<file path="src/rtl/imm_pkg.sv">
// Shared encodings for the immediate controller slice.
// Class, FSM state and extender-select constants.
package imm_pkg;

  typedef enum logic [1:0] {
    IMM_ZERO    = 2'b00,
    IMM_12      = 2'b01,
    IMM_16      = 2'b10,
    IMM_CONST32 = 2'b11
  } imm_class_e;

  typedef enum logic [1:0] {
    IDLE    = 2'b00,
    HI_WAIT = 2'b01,
    OUT     = 2'b10
  } imm_state_e;

  localparam logic SE_12 = 1'b0;
  localparam logic SE_16 = 1'b1;

endpackage

</file>
<file path="src/rtl/imm_timer.sv">
// Beat-less cycle counter for the CONST32 second half.
// TIMEOUT==0 never expires.
module imm_timer #(
  parameter int TIMEOUT = 8
) (
  input  logic clock,
  input  logic reset,
  input  logic clr,
  input  logic inc,
  output logic expire
);

  localparam int CW = (TIMEOUT < 2) ? 1 : $clog2(TIMEOUT + 1);

  logic [CW-1:0] count_q;
  logic [CW-1:0] count_d;

  always_comb begin
    count_d = count_q;
    if (clr) begin
      count_d = '0;
    end else if (inc && (TIMEOUT != 0)) begin
      count_d = count_q + CW'(1);
    end
  end

  // fires on the edge that ends the TIMEOUT-th idle cycle
  assign expire = (TIMEOUT != 0) && inc && !clr &&
                  (count_q == CW'(TIMEOUT - 1));

  always_ff @(posedge clock) begin
    if (!reset) begin
      count_q <= '0;
    end else begin
      count_q <= count_d;
    end
  end

endmodule

</file>
<file path="src/rtl/imm_controller.sv">
// Immediate extender sequencer with two-beat CONST32 assembly.
// Optional IMM_CTRL_STATS_EN adds a saturating timeout counter.
module imm_controller
  import imm_pkg::*;
#(
  parameter int TAG_W   = 5,
  parameter int TIMEOUT = 8
) (
  input  logic             clock,
  input  logic             reset,
  input  logic             in_valid,
  output logic             in_ready,
  input  logic [1:0]       in_class,
  input  logic [15:0]      in_imm,
  input  logic [TAG_W-1:0] in_tag,
  output logic [15:0]      se_in,
  output logic             op_se,
  input  logic [31:0]      se_out,
  output logic             out_valid,
  input  logic             out_ready,
  output logic [31:0]      out_data,
  output logic [TAG_W-1:0] out_tag,
  output logic             err
`ifdef IMM_CTRL_STATS_EN
  ,
  output logic [7:0]       err_count
`endif
);

  imm_state_e       state_q, state_d;
  logic             out_valid_q, out_valid_d;
  logic [31:0]      out_data_q, out_data_d;
  logic [TAG_W-1:0] out_tag_q, out_tag_d;
  logic [15:0]      hi_q, hi_d;
  logic             err_q, err_d;
  logic             tmr_clr, tmr_inc, tmr_exp;
  logic             acc;
  imm_class_e       cls;

  assign cls      = imm_class_e'(in_class);
  assign in_ready = (state_q != OUT);
  assign acc      = in_valid && in_ready;
  assign se_in    = in_imm;
  assign op_se    = (cls == IMM_16) ? SE_16 : SE_12;

  imm_timer #(
    .TIMEOUT(TIMEOUT)
  ) u_timer (
    .clock (clock),
    .reset (reset),
    .clr   (tmr_clr),
    .inc   (tmr_inc),
    .expire(tmr_exp)
  );

  always_comb begin
    state_d     = state_q;
    out_valid_d = out_valid_q;
    out_data_d  = out_data_q;
    out_tag_d   = out_tag_q;
    hi_d        = hi_q;
    err_d       = 1'b0;
    tmr_clr     = 1'b0;
    tmr_inc     = 1'b0;
    unique case (state_q)
      IDLE: begin
        if (acc) begin
          out_tag_d = in_tag;
          unique case (cls)
            IMM_ZERO: begin
              out_data_d  = '0;
              out_valid_d = 1'b1;
              state_d     = OUT;
            end
            IMM_12, IMM_16: begin
              out_data_d  = se_out;
              out_valid_d = 1'b1;
              state_d     = OUT;
            end
            IMM_CONST32: begin
              hi_d    = in_imm;
              tmr_clr = 1'b1;
              state_d = HI_WAIT;
            end
          endcase
        end
      end
      HI_WAIT: begin
        // a beat beats the timer in the same cycle
        if (acc) begin
          out_data_d  = {hi_q, in_imm};
          out_valid_d = 1'b1;
          state_d     = OUT;
        end else begin
          tmr_inc = 1'b1;
          if (tmr_exp) begin
            err_d   = 1'b1;
            state_d = IDLE;
          end
        end
      end
      OUT: begin
        if (out_ready) begin
          out_valid_d = 1'b0;
          state_d     = IDLE;
        end
      end
      default: state_d = IDLE;
    endcase
  end

  always_ff @(posedge clock) begin
    if (!reset) begin
      state_q     <= IDLE;
      out_valid_q <= 1'b0;
      out_data_q  <= '0;
      out_tag_q   <= '0;
      hi_q        <= '0;
      err_q       <= 1'b0;
    end else begin
      state_q     <= state_d;
      out_valid_q <= out_valid_d;
      out_data_q  <= out_data_d;
      out_tag_q   <= out_tag_d;
      hi_q        <= hi_d;
      err_q       <= err_d;
    end
  end

  assign out_valid = out_valid_q;
  assign out_data  = out_data_q;
  assign out_tag   = out_tag_q;
  assign err       = err_q;

`ifdef IMM_CTRL_STATS_EN
  logic [7:0] err_cnt_q, err_cnt_d;

  always_comb begin
    err_cnt_d = err_cnt_q;
    if (err_d && (err_cnt_q != 8'hFF)) begin
      err_cnt_d = err_cnt_q + 8'd1;
    end
  end

  always_ff @(posedge clock) begin
    if (!reset) begin
      err_cnt_q <= '0;
    end else begin
      err_cnt_q <= err_cnt_d;
    end
  end

  assign err_count = err_cnt_q;
`endif

endmodule

</file>
<file path="config.mk">
export PLATFORM = ihp-sg13g2
export DESIGN_NAME = imm_controller
export DESIGN_NICKNAME = d
export VERILOG_FILES = /design/src/rtl/imm_pkg.sv /design/src/rtl/imm_timer.sv /design/src/rtl/imm_controller.sv
export SDC_FILE = /design/constraint.sdc
export NUM_CORES = 1
export LEC_CHECK = 0
export ABC_AREA = 0
export ABC_CLOCK_PERIOD_IN_PS = 1300
export CELL_PAD_IN_SITES_DETAIL_PLACEMENT = 1
export CELL_PAD_IN_SITES_GLOBAL_PLACEMENT = 2
export CORE_MARGIN = 20
export CORE_UTILIZATION = 38
export CTS_CLUSTER_SIZE = 7
export DETAILED_ROUTE_END_ITERATION = 8
export DONT_BUFFER_PORTS = 1
export PLACE_DENSITY_LB_ADDON = 0.25
export SLEW_MARGIN = 20
export SYNTH_ARGS = -nofsm -noshare
export SYNTH_HDL_FRONTEND = slang
export SYNTH_SLANG_ARGS = --single-unit
</file>
<file path="constraint.sdc">
create_clock -name clock -period 1.3 [get_ports clock]
set_input_delay 0.065 -clock clock [delete_from_list [all_inputs] [get_ports clock]]
set_output_delay 0.065 -clock clock [all_outputs]
set_load 0.005 [all_outputs]
</file>
==> results.yml, run 1 <==
power_and_ir_drop:
  p_leak_nw: 394.5
  cellPowerDensity_nw_per_um2: 652.7
  ir_drop_mv: 6.231
outcome:
  violations: "max-fanout violations"
  outcome: "finished with violations"
grt:
  grt_most_used_layer: "Metal2"
  grt.overflow.total: 0
  grt_usage_pct: 7.764
  grtUsagemetal2_pct: 20.04
  grt_pass1_vias: 2776
  grt_antenna_before_repair: 1
  grt_pass1_wl_um: 20220
  grt_util_metal3_pct: 11.97
  grt_max_degree: 32
  use_metal4_pct: 0
cts:
  clock-sinks: 61
  clockBufferDepth: 2
  htree_levels: 4
  cts_root_buf: "buf_4"
  cts_buffers: 17
  clk_pin_slew_ns: 0.03
  clk_latency_ns: 0.33
  cts_tree: "built"
route:
  wl_per_cell_um: 31.00
  vias: 2589
  ant_nets: 0
  viasPerCell: 5.703
  drt_iter0_drc: 96
  wirelength_um: 14080
  drc_errors: 0
  first_pass_iters: 4
worst_setup_path:
  cp.required_ns: 1.51
  timing.rr.start: "state_q[0]$_SDFFE_PN0P_"
  critical_path_class: "flip-flop to flip-flop"
  cp_slowest_cell: "dlygate4sd3_1"
  start_kind: "flip-flop"
  cp_cell_sequence: "nand3b_1 -> buf_2 -> nor2_2 -> nand2_1 -> dlygate4sd3_1 -> a21oi_1"
  slowest_delay_ns: 0.39
  rr_endpoint: "hi_q[3]$_SDFFE_PN0P_"
  r2r_cells: 6
  cp_max_fo: 6
  worstPathArrival_ns: 1.42
  end_kind: "flip-flop"
  rrSetupSlack_ns: 0.09
die:
  io_pins: 116
  start_util_pct: 39.22
  die_height_um: 156.8
  fp.dieArea_um2: 24600
  die_x_um: 156.8
  core-area_um2: 13230
  tapCellCount: 0
  rows: 30
finish:
  syn_to_final_growth_pct: 36.90
  drive_gt1_share_pct: 5.519
  final_nets: 511
synthesis:
  synth_area_um2: 5187
  yosys.cell_types.count: 21
  yosys_warnings: 1
  synth_seq_area_share_pct: 57.62
  syn-instance-count: 305
  avgSynthCellArea_um2: 17.01
  ys_ff_latch: 61
  ys.flop_type: "dfrbpq_1"
sta:
  drv_fanout: 1
  timing.final.crit_share_pct: 93.33
  tns_ns: 0
  setup_viol: 0
  fmax_ghz: 0.8242
  tightest_slew_ns: 0.2293
  maxSlewHeadroom_pct: 90.86
  setup_ws_ns: 0.08673
  finalClockSkew_ns: 0.002903
  hold_viol_final: 0
  layout_min_cycle_time_ns: 1.213
  drv_slew: 0
placed_design:
  dpl.hpwl_um: 9744
  place_congestion: 0.5393
  port_buffers: 0
  post-place-ws_ns: 0.1751
hold_path:
  hold_path_depth: 3
  hold_path.class: "primary input to flip-flop"
  worstHoldEndpoint: "hi_q[4]$_SDFFE_PN0P_"
  hp-start: "reset"
job:
  timing.max_cap.violations: 0
[worst max-delay path: cells and delay by family (launching register included)]
family,cells,cell delay (ns)
AO/OA/AOI/OAI,1,0.07
buffers and inverters,2,0.50
flip-flops,1,0.19
AND/OR/NAND/NOR,3,0.33
[flip-flops by register name, summed over array words and instances (netlist names)]
signal and count:
err 1, out_valid 1, u_timer.count_q 4, out_data 32
hi_q 16, out_tag 5, state_q 2
[Yosys cell counts (2+ instances only)]
library cell	number	area (um^2)
xnor2_1	4	58.06
inv_1	4	21.77
dfrbpq_1	61	2988
a21oi_1	55	499.0
buf_4	3	43.55
and2_1	3	27.22
o21ai_1	56	508.0
nand2_1	23	166.9
nor2_1	7	50.80
nand2b_1	4	36.29
buf_2	8	72.58
buf_1	33	239.5
nor3_1	4	36.29
a22oi_1	32	347.2
nor2b_1	2	18.14
[stage by stage]
stage | cell area (um^2) | total power [mW] | instances | hold slack, ns | util (%)
5_1_grt | 7102 | 4.806 | 454 | 0.001873 | 53.69
3_3_place_gp | 5558 | 3.020 | 358 | 0.1300 | 42.02
2_1_floorplan | 5623 | 2.953 | 365 | 0.1550 | -
3_5_place_dp | 5558 | 3.028 | 358 | 0.1300 | 42.02
4_1_cts | 7011 | 4.658 | 442 | 0.01068 | 53.00
6_report | 7102 | 4.635 | 454 | 0.002335 | 53.69
[report_power, final]
part	internal [mW]	switching, mW	total [mW]
Clock	0.933	0.543	1.48
Sequential	2.68	0.0589	2.74
Combinational	0.198	0.221	0.419
[what timing repair did]
action / 4_1_cts / 5_1_grt
hold buffers: 64 / 0
endpoints found under the setup margin: 0 / 4
hold endpoints to repair: 61 / 0
gates resized for setup: 0 / 2
setup buffers: 0 / 6
[worst max path at each step]
stage	from	endpoint	slack, ns	cells past startpoint
floorplan	state_q[0]$_SDFFE_PN0P_	out_data[0]$_SDFFE_PN0P_	0.38	7
global placement	state_q[0]$_SDFFE_PN0P_	hi_q[10]$_SDFFE_PN0P_	0.19	6
detailed placement	state_q[1]$_SDFFE_PN0P_	out_data[12]$_SDFFE_PN0P_	0.18	5
CTS	in_valid	out_data[22]$_SDFFE_PN0P_	0.007	7
global route	state_q[0]$_SDFFE_PN0P_	hi_q[11]$_SDFFE_PN0P_	-0.009	7
finish	state_q[0]$_SDFFE_PN0P_	hi_q[3]$_SDFFE_PN0P_	0.09	6
[per-layer routing]
metal | wire, um | up-vias
Metal4 | 112 | 4
Metal2 | 7820 | 1193
Metal5 | 11 | -
Metal1 | - | 1362
Metal3 | 6131 | 30
[cells in the final DEF, fill, tap and decap left out, types with 2 or more instances in the layout]
| cell | instances |
|---|---|
| nor2b_1 | 2 |
| dlygate4sd3_1 | 64 |
| a22oi_1 | 32 |
| nand2_1 | 23 |
| dfrbpq_1 | 61 |
| inv_1 | 7 |
| nor3_1 | 4 |
| nor2_1 | 7 |
| and2_1 | 2 |
| buf_1 | 42 |
| buf_8 | 17 |
| o21ai_1 | 56 |
| buf_2 | 5 |
| nand2b_1 | 4 |
| xnor2_1 | 4 |
| a21oi_1 | 55 |
| tiehi | 61 |
[area by class of cell]
type | instances | area, um^2
tie cells | 61 | 442.7
flip-flops and latches | 61 | 2988
clock inverters | 3 | 16.33
fillers | 852 | 6125
diodes | 1 | 5.443
multi-input cells | 195 | 1816
clock buffers | 17 | 391.9
repair buffers | 112 | 1419
inverters | 4 | 21.77
[cells by family (layout without fill, tap and decap cells)]
kind of cell	count (synthesis)	count (layout)	synth area share [%]
compound gates	143	143	26.11
buf+inv	48	136	7.277
other cells	1	62	0.1399
simple gates	46	46	7.102
flops	61	61	57.62
mux	1	1	0.3499
xor+xnor	5	5	1.399
Note: power is estimated with default switching activity, not from simulation.
==> run 2: changes to the inputs <==
==> constraint.sdc (replaced) <==
create_clock -name clock -period 1.3 [get_ports clock]
set_input_delay 0 -clock clock [delete_from_list [all_inputs] [get_ports clock]]
set_output_delay 0 -clock clock [all_outputs]
set_load 0.005 [all_outputs]
==> results.yml, run 2 (synthesis results as in run 1) <==
outcome:
  outcome: "finished with violations"
  violations: "max-fanout violations"
finish:
  syn_to_final_growth_pct: 36.90
  finalInstanceArea_um2: 7102
  fillers: 854
  largest_reg_flops: 32
  drive_gt1_share_pct: 5.519
  final_cell_mix: "dlygate4sd3_1 (64), dfrbpq_1 (61), tiehi (61)"
  final_common_cell: "dlygate4sd3_1"
  final_nets: 511
  fin_cells: 454
route:
  drt_iter0_drc: 102
  ant_nets: 0
  wirelength_um: 14050
  vias: 2614
  viasPerCell: 5.758
  metal3_length_um: 6086
  routedLengthmetal2_um: 7807
  top_layer_used: "Metal5"
  drc_errors: 0
  first_pass_iters: 4
  metal4WireLength_um: 143
  wl_per_cell_um: 30.94
cts:
  cts_root_buf: "buf_4"
  cts_buffers: 17
  htree_levels: 4
  clock-sinks: 61
  clk_latency_ns: 0.34
  clockBufferDepth: 2
  cts_tree: "built"
  clk_pin_slew_ns: 0.03
power_and_ir_drop:
  p_leak_nw: 394.1
  ir_drop_mv: 7.262
  power_mw: 4.635
  cellPowerDensity_nw_per_um2: 652.7
grt:
  grt_pass1_vias: 2772
  grt_pass1_wl_um: 20140
  grt_antenna_before_repair: 1
  grt.overflow.total: 0
  grt_max_degree: 32
  grt_usage_pct: 7.739
die:
  io_pins: 116
  start_util_pct: 39.22
  die_height_um: 156.8
  die_x_um: 156.8
  tapCellCount: 0
  core-area_um2: 13230
  rows: 30
  fp.dieArea_um2: 24600
placed_design:
  dp_cells: 358
  port_buffers: 0
  place_congestion: 0.5393
  place_area_um2: 5558
  dpl.hpwl_um: 9744
sta:
  timing.final.crit_share_pct: 93.34
  drv_fanout: 1
  finalClockSkew_ns: 0.002792
  setup_viol: 0
  drv_slew: 0
  hold_viol_final: 0
  layout_min_cycle_time_ns: 1.213
  tightest_slew_ns: 0.2226
  tns_ns: 0
  maxSlewHeadroom_pct: 91.12
  fmax_ghz: 0.8241
  hold-worst-slack_ns: 0.000005824
worst_setup_path:
  crit_path_start: "state_q[0]$_SDFFE_PN0P_"
  cp_cell_sequence: "nand3b_1 -> buf_2 -> nor2_2 -> nand2_1 -> dlygate4sd3_1 -> a21oi_1"
  start_kind: "flip-flop"
  end_kind: "flip-flop"
  worstPathArrival_ns: 1.42
  cp_slowest_cell: "dlygate4sd3_1"
  cp_max_fo: 6
  slowest_delay_ns: 0.39
  critical_path_class: "flip-flop to flip-flop"
  timing.rr.start: "state_q[0]$_SDFFE_PN0P_"
  cp.required_ns: 1.51
job:
  timing.max_cap.violations: 0
hold_path:
  hold_path.class: "primary input to output port"
  hp-start: "in_imm[14]"
run 2: cell counts in the layout (fill, tap and decap cells not counted):
Identical to the previous run, type by type.
run 2: through the flow:
| stage | worst slack (ns) | util [%] |
|---|---|---|
| CTS | 0.02605 | 53.00 |
| detailed placement | 0.1751 | 42.02 |
| global placement | 0.1939 | 42.02 |
| global route | -0.009353 | 53.69 |
| floorplan | 0.3801 | - |
| finish | 0.08658 | 53.69 |
run 2: power by group:
group / internal [mW] / switching [mW]
combinational: 0.199 / 0.222
sequential: 2.68 / 0.0589
clock: 0.933 / 0.541
run 2: path summary, 6_finish.rpt:
| path | to | slack [ns] | depth (start not counted) |
|---|---|---|---|
| min | se_in[14] | 0.000006 | 0 |
| max | hi_q[3]$_SDFFE_PN0P_ | 0.09 | 6 |
| min reg2reg | state_q[0]$_SDFFE_PN0P_ | 0.31 | 1 |
| max reg2reg | hi_q[3]$_SDFFE_PN0P_ | 0.09 | 6 |
run 2: timing repair:
action	4_1_cts	5_1_grt
endpoints found under the hold margin	61	0
setup buffers	0	6
hold buffers	64	0
endpoints found under the setup margin	0	4
resized for setup	0	2
run 2: layer usage:
layer	vias to the layer above	global-route usage, %
Metal5	-	0
Metal4	4	0
Metal3	37	11.84
Metal2	1211	20.09
Metal1	1362	-
run 2: area by class of cell:
type | instances | area, um^2 | share of cell area (%)
repair buffers | 112 | 1419 | 19.98
diodes | 1 | 5.443 | 0.07665
flip-flops and latches | 61 | 2988 | 42.08
clock inverters | 3 | 16.33 | 0.2299
inverters | 4 | 21.77 | 0.3066
clock buffers | 17 | 391.9 | 5.519
tie cells | 61 | 442.7 | 6.234
multi-input cells | 195 | 1816 | 25.57
run 2: worst max-delay path: cells and delay by family, from the launching register on:
kind / cells / cell delay (ns)
buf+inv: 2 / 0.50
simple gates: 3 / 0.33
flops: 1 / 0.19
compound gates: 1 / 0.07
